===== src/rtl/ram_bist_pkg.sv =====
// ram_bist_pkg: shared types and constants for the RAM8x8 March C- BIST engine.
// Contents: FSM state enum, march element index type with its per-element
// direction / read-polarity / write-polarity table, background constants
// and the RAM op count per background.
// Build option: RAM8X8_BIST_CHECKERBOARD_EN (used by ram8x8_bist) adds a
// second pass with background BG1.
package ram_bist_pkg;

    typedef enum logic [2:0] {
        ST_IDLE = 3'd0,
        ST_WR   = 3'd1,
        ST_RD   = 3'd2,
        ST_CMPW = 3'd3,
        ST_CMP  = 3'd4,
        ST_FIN  = 3'd5
    } state_t;

    typedef enum logic [2:0] {
        M0 = 3'd0,
        M1 = 3'd1,
        M2 = 3'd2,
        M3 = 3'd3,
        M4 = 3'd4,
        M5 = 3'd5
    } elem_t;

    localparam logic [7:0] BG0        = 8'h00;
    localparam logic [7:0] BG1        = 8'h55;
    localparam int         OPS_PER_BG = 88;

    // Element walks addresses high-to-low (M3, M4).
    function automatic logic elem_down(input elem_t e);
        case (e)
            M3, M4:  elem_down = 1'b1;
            default: elem_down = 1'b0;
        endcase
    endfunction

    // Element expects the complemented background on its read (M2, M4).
    function automatic logic elem_rd_inv(input elem_t e);
        case (e)
            M2, M4:  elem_rd_inv = 1'b1;
            default: elem_rd_inv = 1'b0;
        endcase
    endfunction

    // Element writes the complemented background (M1, M3).
    function automatic logic elem_wr_inv(input elem_t e);
        case (e)
            M1, M3:  elem_wr_inv = 1'b1;
            default: elem_wr_inv = 1'b0;
        endcase
    endfunction

endpackage


===== src/rtl/ram_bist_addr_gen.sv =====
// ram_bist_addr_gen: AW-bit up/down address counter for the march engine.
// Ports:
//   clk, rst  - clock, synchronous active-high reset
//   load      - start a new element: addr goes to 0 (dir=0) or max (dir=1)
//   step      - advance one address in the direction captured at load
//   dir       - direction for the element being loaded (1 = descending)
//   addr      - current address (registered)
//   last      - addr is the terminal address of the current direction
module ram_bist_addr_gen #(
    parameter int AW = 3
) (
    input  logic          clk,
    input  logic          rst,
    input  logic          load,
    input  logic          step,
    input  logic          dir,
    output logic [AW-1:0] addr,
    output logic          last
);

    logic dir_r;

    // Address counter; direction is latched at load so 'last' and 'step'
    // always refer to the element currently running.
    always_ff @(posedge clk) begin
        if (rst) begin
            addr  <= {AW{1'b0}};
            dir_r <= 1'b0;
        end else if (load) begin
            dir_r <= dir;
            addr  <= dir ? {AW{1'b1}} : {AW{1'b0}};
        end else if (step) begin
            addr  <= dir_r ? (addr - {{(AW-1){1'b0}}, 1'b1})
                           : (addr + {{(AW-1){1'b0}}, 1'b1});
        end else begin
            addr  <= addr;
        end
    end

    assign last = dir_r ? (addr == {AW{1'b0}}) : (addr == {AW{1'b1}});

endmodule


===== src/rtl/ram8x8_bist.sv =====
// ram8x8_bist: March C- built-in self-test engine driving a RAM8x8 port.
// Ports:
//   clk, rst            - clock, synchronous active-high reset
//   start               - begin a test (only accepted when idle)
//   busy                - engine owns the RAM port
//   done                - one-cycle pulse at end of test
//   pass                - test result, valid from done
//   fail_addr/fail_bits - address and XOR syndrome of the first miscompare
//   ram_D/ram_Q/ram_addr/ram_we - RAM port (read data valid one cycle after
//                                 the address is presented)
// Build option: RAM8X8_BIST_CHECKERBOARD_EN repeats the march with
// background 8'h55 after the 8'h00 pass.
module ram8x8_bist
    import ram_bist_pkg::*;
#(
    parameter int AW = 3,
    parameter int DW = 8
) (
    input  logic          clk,
    input  logic          rst,
    input  logic          start,
    output logic          busy,
    output logic          done,
    output logic          pass,
    output logic [AW-1:0] fail_addr,
    output logic [DW-1:0] fail_bits,
    output logic [DW-1:0] ram_D,
    input  logic [DW-1:0] ram_Q,
    output logic [AW-1:0] ram_addr,
    output logic          ram_we
);

    state_t        state_r;
    elem_t         elem_r;
    logic          pass_r;
    logic [DW-1:0] bg_s;
    logic          bg_more_s;
    logic [DW-1:0] exp_rd_s;
    logic [DW-1:0] wr_val_s;
    logic          mism_s;
    logic          load_s;
    logic          step_s;
    logic          load_dir_s;
    logic [AW-1:0] addr_s;
    logic          last_s;

`ifdef RAM8X8_BIST_CHECKERBOARD_EN
    logic [DW-1:0] bg_r;
    assign bg_s      = bg_r;
    assign bg_more_s = (bg_r == DW'(BG0));
`else
    assign bg_s      = DW'(BG0);
    assign bg_more_s = 1'b0;
`endif

    // Expected read value, write value and compare result for the current element.
    always_comb begin
        exp_rd_s = bg_s ^ (elem_rd_inv(elem_r) ? {DW{1'b1}} : {DW{1'b0}});
        wr_val_s = bg_s ^ (elem_wr_inv(elem_r) ? {DW{1'b1}} : {DW{1'b0}});
        mism_s   = (ram_Q != exp_rd_s);
    end

    // Address counter control: load at each element start, step between addresses.
    always_comb begin
        load_s     = 1'b0;
        step_s     = 1'b0;
        load_dir_s = 1'b0;
        case (state_r)
            ST_IDLE: begin
                if (start) begin
                    load_s = 1'b1;
                end else begin
                    load_s = 1'b0;
                end
            end
            ST_WR: begin
                if (last_s) begin
                    load_s     = 1'b1;
                    load_dir_s = elem_down(M1);
                end else begin
                    step_s = 1'b1;
                end
            end
            ST_CMPW, ST_CMP: begin
                if (last_s) begin
                    if (elem_r == M5) begin
                        // Only reload when another background follows.
                        load_s = bg_more_s;
                    end else begin
                        load_s     = 1'b1;
                        load_dir_s = elem_down(elem_t'(elem_r + 3'd1));
                    end
                end else begin
                    step_s = 1'b1;
                end
            end
            default: begin
                load_s = 1'b0;
            end
        endcase
    end

    ram_bist_addr_gen #(.AW(AW)) u_addr_gen (
        .clk  (clk),
        .rst  (rst),
        .load (load_s),
        .step (step_s),
        .dir  (load_dir_s),
        .addr (addr_s),
        .last (last_s)
    );

    assign ram_addr = addr_s;

    // March sequencer with registered RAM controls and result outputs.
    always_ff @(posedge clk) begin
        if (rst) begin
            state_r   <= ST_IDLE;
            elem_r    <= M0;
            pass_r    <= 1'b0;
            busy      <= 1'b0;
            done      <= 1'b0;
            pass      <= 1'b0;
            fail_addr <= {AW{1'b0}};
            fail_bits <= {DW{1'b0}};
            ram_D     <= {DW{1'b0}};
            ram_we    <= 1'b0;
`ifdef RAM8X8_BIST_CHECKERBOARD_EN
            bg_r      <= DW'(BG0);
`endif
        end else begin
            case (state_r)
                ST_IDLE: begin
                    done <= 1'b0;
                    if (start) begin
                        state_r   <= ST_WR;
                        elem_r    <= M0;
                        pass_r    <= 1'b1;
                        busy      <= 1'b1;
                        pass      <= 1'b0;
                        fail_addr <= {AW{1'b0}};
                        fail_bits <= {DW{1'b0}};
                        ram_D     <= DW'(BG0);
                        ram_we    <= 1'b1;
`ifdef RAM8X8_BIST_CHECKERBOARD_EN
                        bg_r      <= DW'(BG0);
`endif
                    end else begin
                        state_r <= ST_IDLE;
                    end
                end
                ST_WR: begin
                    if (last_s) begin
                        state_r <= ST_RD;
                        elem_r  <= M1;
                        ram_we  <= 1'b0;
                    end else begin
                        ram_we  <= 1'b1;
                        ram_D   <= bg_s;
                    end
                end
                ST_RD: begin
                    // Read data arrives next cycle; write-back (if any) shares that cycle.
                    if (elem_r == M5) begin
                        state_r <= ST_CMP;
                        ram_we  <= 1'b0;
                    end else begin
                        state_r <= ST_CMPW;
                        ram_we  <= 1'b1;
                    end
                    ram_D <= wr_val_s;
                end
                ST_CMPW, ST_CMP: begin
                    // First miscompare wins; later ones are ignored.
                    if (mism_s && pass_r) begin
                        pass_r    <= 1'b0;
                        fail_addr <= addr_s;
                        fail_bits <= ram_Q ^ exp_rd_s;
                    end else begin
                        pass_r    <= pass_r;
                    end
                    ram_we  <= 1'b0;
                    state_r <= ST_RD;
                    if (last_s) begin
                        if (elem_r == M5) begin
                            if (bg_more_s) begin
                                state_r <= ST_WR;
                                elem_r  <= M0;
                                ram_we  <= 1'b1;
                                ram_D   <= DW'(BG1);
`ifdef RAM8X8_BIST_CHECKERBOARD_EN
                                bg_r    <= DW'(BG1);
`endif
                            end else begin
                                state_r <= ST_FIN;
                                busy    <= 1'b0;
                                done    <= 1'b1;
                                pass    <= pass_r & ~mism_s;
                            end
                        end else begin
                            elem_r <= elem_t'(elem_r + 3'd1);
                        end
                    end else begin
                        elem_r <= elem_r;
                    end
                end
                ST_FIN: begin
                    done    <= 1'b0;
                    state_r <= ST_IDLE;
                end
                default: begin
                    state_r <= ST_IDLE;
                    busy    <= 1'b0;
                    done    <= 1'b0;
                    ram_we  <= 1'b0;
                end
            endcase
        end
    end

endmodule

===== config.mk =====
export PLATFORM = asap7
export DESIGN_NAME = ram8x8_bist
export DESIGN_NICKNAME = d
export VERILOG_FILES = /design/src/rtl/ram_bist_pkg.sv /design/src/rtl/ram_bist_addr_gen.sv /design/src/rtl/ram8x8_bist.sv
export SDC_FILE = /design/constraint.sdc
export NUM_CORES = 1
export LEC_CHECK = 0
export BUFFER_PORTS_ARGS = -buffer_cell BUFx4_ASAP7_75t_R
export CAP_MARGIN = 0
export CORE_ASPECT_RATIO = 1.25
export CORE_UTILIZATION = 25
export CORNER = WC
export DETAILED_ROUTE_END_ITERATION = 12
export HOLD_SLACK_MARGIN = 12.0
export PLACE_DENSITY_LB_ADDON = 0.3
export SLEW_MARGIN = 20
export SYNTH_ARGS = -nofsm -noshare
export SYNTH_HDL_FRONTEND = slang
export SYNTH_SLANG_ARGS = --single-unit

===== constraint.sdc =====
# times in ps, capacitances in fF
create_clock -name clk -period 690 [get_ports clk]
set_input_delay 0 -clock clk [delete_from_list [all_inputs] [get_ports clk]]
set_output_delay 0 -clock clk [all_outputs]
set_load 5 [all_outputs]

==> results.yml, run 1 <==
outcome:
  status: "completed"
cts:
  cts_resized: 0
  clock-sinks: 27
  cts_inserted_buffers: 3
  h-tree-depth: 1
  cts_tree: "done"
  clk_latency_ps: 80
  cts_buffer_depth: 2
  path_clk_slew_ps: 44
  cts_root_buffer: "BUFx4"
pwr:
  vdd_ir_drop_max_uv: 1040
  p_leak_uw: 0.445
  power_uw: 114
  p_per_area_nw_per_um2: 3510
global_routing:
  grt.total_usage: 0.0430
  grt_pass1_wl_um: 854
  grt_pass1_vias: 1917
  grt_max_degree: 19
  overflow: 0
logic_synthesis:
  synth_nets: 242
  ys_warn_count: 1
  yosys_register_bits: 27
  yosysSeqAreaShare: 0.293
  syn_inst: 230
  netlist_area_sq_um: 26.9
  syn_avg_cell_area_sq_um: 0.117
  ys_types: 33
worst_hold_path:
  min_path_cells: 5
  holdPathEnd: "fail_bits[0]"
  min_from: "ram_Q[0]"
  worst_hold_path_type: "input port to flip-flop"
timing:
  hold_viol: 0
  setup_tns_ps: 0
  tightest_slew_ps: 171
  setup-violations-final: 0
  relSlewSlack: 0.465
  fmax_mhz: 1900
  finalMaxSlewViolations: 0
  rsz0062_at_grt: "false"
  finalCriticalPeriod_ps: 525
  skew_ps: 4.81
  post-route-period-util: 0.761
route:
  drtIter0Drc: 45
  m2Wirelength_um: 215
  ant_nets: 0
  wl_m3_um: 257
  wire_per_inst_um: 1.54
  via_per_inst: 5.92
  wl_m4_um: 32
  drc: 0
  totalWireLength_um: 527
  drtPass1Iterations: 3
  vias: 2024
floorplanning:
  core_area_sq_um: 105
  io_pins: 37
  die-area_sq_um: 153
  die_w_um: 11.3
  initial_utilization: 0.257
  die_y_um: 13.6
  std_cell_rows: 42
layout:
  mostFrequentLayoutCells: "BUFx4 (39), DFFHQNx1 (27), INVx1 (25)"
  mostFrequentLayoutCell: "BUFx4"
  final_cells: 342
  drive_gt1_frac: 0.407
  n_antenna_cell: 0
  nNetsFinal: 271
  synthToLayoutAreaGrowth_pct: 20.8
setup_path:
  path_max_fanout: 16
  arrival_ps: 588
  rr_startpoint: "state_r[2]"
  path_class: "flip-flop to flip-flop"
  critPathLaunchType: "flip-flop"
  rrSetupSlack_ps: 165
  worstRegToRegCells: 7
  reg2reg_to: "fail_bits[5]"
  required_ps: 753
  cp-end-kind: "flip-flop"
placement:
  hpwlAfterDp_um: 409
  numPlacedInstances: 326
  numPortBuffers: 36
  gp_congestion: 0.516
job:
  cap_violations: 0
flip-flops by register name, indices dropped and copies added (netlist names):
signal and cells:
done 1, u_addr_gen.dir_r 1, u_addr_gen.addr 3, pass_r 1
ram_D 1, fail_bits 8, state_r 3, ram_we 1
elem_r 3, pass 1, busy 1, fail_addr 3
stage by stage:
step | util | setup slack (ps) | instance area [sq um] | hold WS [ps]
6_report | 0.310 | 165 | 32.5 | 13.7
5_1_grt | 0.310 | 141 | 32.5 | 13.8
2_1_floorplan | - | 222 | 26.9 | 12.6
3_5_place_dp | 0.297 | 197 | 31.1 | 52.5
3_3_place_gp | 0.297 | 202 | 31.1 | 52.5
4_1_cts | 0.310 | 164 | 32.5 | 12.1
cells by family after synthesis:
group | after synthesis | synth area share
AOI/OAI and AO/OA | 55 | 0.229
adders and majority gates | 1 | 0.00758
DFF | 27 | 0.293
buffers and inverters | 54 | 0.124
xor gates and xnor gates | 11 | 0.0655
and+or+nand+nor | 82 | 0.282
per-layer routing:
layer,share of wire,vias up,track usage
M1,-,836,-
M3,0.49,84,0.0876
M6,0,0,0
M7,0,-,0
M5,0.042,0,0.0184
M2,0.41,1082,0.0907
M4,0.061,22,0.0126
Yosys cell counts (all sizes together):
cell     n  area, sq um
DFFHQN  27         7.87
NAND2   17         1.49
NOR2     6        0.525
XOR2     1        0.160
AO221    3        0.437
FA       1        0.204
BUF     24         1.91
OAI21    3        0.350
AND3    11        0.962
AO32     4        0.467
INV     30         1.43
AND4     6        0.612
OR4     12         1.27
AOI211   1        0.175
OR2      2        0.175
AOI22    1        0.146
OA31     1        0.219
AND2    13         1.14
AO21    15         1.31
OR3     13         1.14
AOI21    8        0.933
OA211   10         1.17
AND5     1        0.117
OA21     8        0.816
AO22     1        0.131
XNOR2   10         1.60
NAND3    1        0.160
worst max path at each step:
stage	slack [ps]	start	depth (start not counted)	end
finish	165	state_r[2]	7	fail_bits[5]
detailed placement	197	state_r[2]	6	fail_bits[2]
global placement	202	state_r[2]	6	fail_bits[2]
CTS	164	state_r[2]	7	fail_bits[5]
floorplan	222	u_addr_gen.addr[2]	7	busy
global route	141	state_r[2]	7	fail_bits[5]
cell type report:
class                           count  area (sq um)
Fill cell                         513          72.2
Sequential cell                    27          7.87
Inverter                           30          1.43
Timing Repair Buffer               48          4.55
Clock buffer                        4         0.510
Multi-Input combinational cell    149          15.7
Tap cell                           84          2.45
worst max-delay path, cell delays in order, from the launching register on:
cell	delay, ps
DFFHQNx1	137
INVx1	60
AND3x1	82
OAI21x1	35
OA21x2	79
OR3x1	60
AOI21x1	19
BUFx2	32
power breakdown:
part	switching (uW)	internal, uW
Clock	11.3	10.9
Combinational	25.2	21.3
Sequential	3.52	41.4
Total	40.0	73.7
timing repair:
item / 4_1_cts / 5_1_grt
hold buffers: 12 / 0
setup buffers: 0 / 0
hold endpoints to repair: 12 / 0
setup endpoints to repair: 0 / 0
Note: power is estimated with default switching activity, not from simulation.
==> inputs of run 2 (changes only) <==
Clock period 690 ps to 460 ps, I/O delays scaled along.
==> results.yml, run 2 (same netlist as run 1, synthesis figures left out) <==
timing:
  skew_ps: 4.40
  rsz0062_at_grt: "false"
  fin_ws_ps: 11.8
  setup_tns_ps: 0
  tightest_slew_ps: 122
  post-route-period-util: 0.974
  finalMaxSlewViolations: 0
  setup-violations-final: 0
  finalCriticalPeriod_ps: 448
  fmax_mhz: 2230
  hold_viol: 0
  relSlewSlack: 0.619
  finalHoldWorstSlack_ps: 13.9
pwr:
  clockPowerShare: 0.192
  switching_share: 0.349
  p_leak_uw: 0.461
  vdd_ir_drop_max_uv: 1240
  seq_power_share: 0.381
  p_per_area_nw_per_um2: 5200
  p_comb_frac: 0.427
  p_int_uw: 113
  p_sw_uw: 60.5
layout:
  largest_reg_flops: 8
  final_cells: 354
  fillers: 500
  mostFrequentLayoutCell: "BUFx4"
  drive_gt1_frac: 0.433
  design_area_sq_um: 33.4
  mostFrequentLayoutCells: "BUFx4 (39), DFFHQNx1 (27), INVx1 (25)"
  multi_input_area_sq_um: 15.7
  largest-register: "fail_bits"
  synthToLayoutAreaGrowth_pct: 24.1
  n_antenna_cell: 0
  nNetsFinal: 283
  regArea_sq_um: 7.87
cts:
  cts_tree: "done"
  cts_resized: 0
  path_clk_slew_ps: 45
  cts_inserted_buffers: 3
  clk_latency_ps: 79
  cts_buffer_depth: 2
  clock-sinks: 27
  h-tree-depth: 1
  cts_root_buffer: "BUFx4"
floorplanning:
  die_w_um: 11.3
  die_y_um: 13.6
  initial_utilization: 0.257
  core_area_sq_um: 105
  io_pins: 37
  std_cell_rows: 42
  die-area_sq_um: 153
job:
  cap_violations: 0
placement:
  gp_congestion: 0.524
  hpwlAfterDp_um: 431
  dpl_cell_area_sq_um: 32.0
  pre_cts_slack_ps: 17.5
  numPortBuffers: 36
  numPlacedInstances: 338
route:
  vias: 2029
  wire_per_inst_um: 1.53
  drc: 0
  drtIter0Drc: 52
  totalWireLength_um: 542
  ant_nets: 0
  drtPass1Iterations: 3
  via_per_inst: 5.73
setup_path:
  required_ps: 521
  cp-end-kind: "flip-flop"
  path_class: "flip-flop to flip-flop"
  max_stage_delay_ps: 115
  critPathBufInv: 1
  path_max_fanout: 8
  timing.critical_path.mode_cell: "OA211x2"
  cp_slowest_cell: "DFFHQNx1"
  arrival_ps: 509
  critPathLaunchType: "flip-flop"
  path_cells: "INVx4, OR4x2, OA211x2, OR4x1, OAI21x1, OA211x2"
  cp_top_family: "simple AND/OR/NAND/NOR gates"
global_routing:
  grt.total_usage: 0.0441
  grt_pass1_wl_um: 873
  grt_pass1_vias: 1938
  overflow: 0
  grt_max_degree: 16
worst_hold_path:
  worst_hold_path_type: "input port to flip-flop"
outcome:
  status: "completed"
-- run 2: changes by cell type in the layout (fill, tap and decap cells not counted), sizes merged --
cell  delta
BUF     +12
-- run 2: metrics by stage --
step	utilization	power (uW)
floorplan	-	130
global placement	0.306	142
detailed placement	0.306	142
CTS	0.318	175
global route	0.319	180
finish	0.319	174
-- run 2: what timing repair did --
item | in CTS | in global routing
hold buffers | 11 | 1
endpoints found under the setup margin | 0 | 0
hold endpoints to repair | 12 | 1
setup buffers | 0 | 0
-- run 2: power groups by stage --
stage	registers, uW	logic (uW)	clock network [uW]
after floorplan	67.1	63.0	0
after global placement	68.7	73.0	0
after detailed placement	68.5	73.1	0
after CTS	66.1	74.5	34.4
after global routing	66.3	77.5	36.2
final	66.1	74.1	33.4
-- run 2: final timing paths --
path                       from      endpoint  slack, ps  cells after the start
max          u_addr_gen.addr[2]          busy         12                      6
min                    ram_Q[1]  fail_bits[1]         14                      5
max reg2reg  u_addr_gen.addr[2]          busy         12                      6
min reg2reg        fail_addr[0]  fail_addr[0]         91                      2
-- run 2: layer usage --
metal / track usage / vias up / part of all wire / routed length (um)
M1: - / 860 / - / -
M2: 0.0916 / 1073 / 0.38 / 207
M3: 0.0921 / 71 / 0.49 / 267
M4: 0.0123 / 25 / 0.074 / 40
M5: 0.0176 / 0 / 0.046 / 25
M6: 0 / 0 / 0 / 0
M7: 0 / - / 0 / 0
-- run 2: cell type report --
class	count	share of cell area
flip-flops and latches	27	0.236
well taps	84	0.0734
repair buffers	60	0.162
multi-input cells	149	0.470
inverters	30	0.0428
clock buffers	4	0.0153
-- run 2: worst register-to-register path, stage by stage (launching register included) --
cell      delay (ps)
DFFHQNx1         115
INVx4             21
OR4x2             90
OA211x2           69
OR4x1             71
OAI21x1           23
OA211x2           41
==> inputs of run 3 (changes only) <==
Settings changed: SETUP_SLACK_MARGIN from default to 30.0.
==> results.yml, run 3 (same netlist as run 1, synthesis figures left out) <==
job:
  cap_violations: 0
layout:
  multi_input_area_sq_um: 15.8
  n_antenna_cell: 0
  largest-register: "fail_bits"
  largest_reg_flops: 8
  fillers: 520
  regArea_sq_um: 7.87
  drive_gt1_frac: 0.468
  nNetsFinal: 295
  mostFrequentLayoutCell: "BUFx4"
  synthToLayoutAreaGrowth_pct: 27.5
  fin_util: 0.328
  mostFrequentLayoutCells: "BUFx4 (39), BUFx2 (36), DFFHQNx1 (27)"
  final_cells: 366
setup_path:
  required_ps: 525
  critPathLaunchType: "flip-flop"
  path_max_fanout: 6
  worstRegToRegCells: 6
  timing.critical_path.mode_cell: "OA211x2"
  cp-end-kind: "flip-flop"
  critPathBufInv: 1
  max_stage_delay_ps: 107
  path_cells: "INVx4, OR4x2, OA211x2, OR4x1, NAND2x1, OA211x2"
  reg2reg_to: "done"
  rr_startpoint: "u_addr_gen.addr[2]"
  arrival_ps: 496
  rrSetupSlack_ps: 28
  cp_slowest_cell: "DFFHQNx1"
  path_class: "flip-flop to flip-flop"
  cp_top_family: "simple AND/OR/NAND/NOR gates"
route:
  top_layer: "M5"
  vias: 2108
  drtIter0Drc: 35
  totalWireLength_um: 557
  drc: 0
  drtPass1Iterations: 3
  ant_nets: 0
  wl_m3_um: 278
  m2Wirelength_um: 213
  wl_m4_um: 38
  wire_per_inst_um: 1.52
  via_per_inst: 5.76
global_routing:
  grt.total_usage: 0.0457
  grt_pass1_vias: 2028
  grt_pass1_wl_um: 906
  overflow: 0
  grt_max_degree: 15
timing:
  relSlewSlack: 0.642
  hold_viol: 0
  tightest_slew_ps: 115
  setup_tns_ps: 0
  skew_ps: 4.93
  rsz0062_at_grt: "true"
  finalMaxSlewViolations: 0
  setup-violations-final: 0
  fmax_mhz: 2320
  finalCriticalPeriod_ps: 432
  post-route-period-util: 0.939
cts:
  cts_buffer_depth: 2
  cts_tree: "done"
  cts_inserted_buffers: 3
  h-tree-depth: 1
  cts_root_buffer: "BUFx4"
  clock-sinks: 27
  clk_latency_ps: 80
  path_clk_slew_ps: 43
floorplanning:
  die_w_um: 11.3
  die_y_um: 13.6
  die-area_sq_um: 153
  core_area_sq_um: 105
  io_pins: 37
  initial_utilization: 0.257
  std_cell_rows: 42
pwr:
  vdd_ir_drop_max_uv: 1060
  switching_share: 0.357
  p_per_area_nw_per_um2: 4970
  p_sw_uw: 60.9
  p_int_uw: 109
  power_uw: 170
  clockPowerShare: 0.161
  p_comb_frac: 0.453
  p_leak_uw: 0.483
  seq_power_share: 0.386
placement:
  hpwlAfterDp_um: 426
  numPlacedInstances: 338
  gp_congestion: 0.530
  numPortBuffers: 36
worst_hold_path:
  min_path_cells: 5
  worst_hold_path_type: "input port to flip-flop"
  min_from: "ram_Q[0]"
  holdPathEnd: "fail_bits[0]"
outcome:
  status: "completed"
-- run 3: cell count changes in the layout (fill, tap and decap cells not counted), sizes merged --
cell	previous run	this run
BUF	64	76
-- run 3: power groups by stage --
stage | clock network (uW) | registers, uW | logic (uW)
floorplan | 0 | 67.1 | 63.5
global placement | 0 | 68.5 | 73.1
detailed placement | 0 | 68.6 | 72.9
CTS | 28.8 | 65.8 | 75.8
global route | 29.7 | 66.2 | 80.8
finish | 27.4 | 65.9 | 77.2
-- run 3: final cells by class --
cell class | count | share of cell area
Tap cell | 84 | 0.0714
Timing Repair Buffer | 72 | 0.186
Sequential cell | 27 | 0.229
Clock buffer | 4 | 0.0110
Inverter | 30 | 0.0416
Multi-Input combinational cell | 149 | 0.461
-- run 3: repair_timing --
action,4_1_cts,5_1_grt
hold endpoints to repair,12,0
pin swaps,1,6
endpoints found under the setup margin,8,13
setup buffers,3,9
resized for setup,0,3
hold buffers,12,0
-- run 3: through the flow --
| stage | instance area (sq um) | setup WS (ps) | hold slack [ps] |
|---|---|---|---|
| detailed placement | 32.1 | 20.8 | 52.2 |
| floorplan | 27.0 | -0.406 | 12.6 |
| finish | 34.3 | 28.3 | 15.2 |
| global route | 34.3 | 17.4 | 14.7 |
| CTS | 33.5 | 30.1 | 13.5 |
| global placement | 32.1 | 26.5 | 53.1 |
-- run 3: worst max-delay path by stage --
stage	start	endpoint	cells after the start
2_1_floorplan	u_addr_gen.addr[2]	busy	7
3_5_place_dp	u_addr_gen.addr[2]	busy	6
5_1_grt	u_addr_gen.addr[2]	busy	6
4_1_cts	elem_r[1]	fail_bits[6]	7
6_report	u_addr_gen.addr[2]	done	6
3_3_place_gp	u_addr_gen.addr[2]	done	6
-- run 3: routing by layer --
layer / global-route usage / vias up
M1: - / 884
M5: 0.0187 / 0
M4: 0.0131 / 25
M3: 0.0959 / 94
M2: 0.0937 / 1105
M7: 0 / -
M6: 0 / 0
-- run 3: worst reg2reg max path, stage by stage (launching register included) --
cell	delay, ps
DFFHQNx1	107
INVx4	19
OR4x2	87
OA211x2	65
OR4x1	76
NAND2x1	22
OA211x2	41
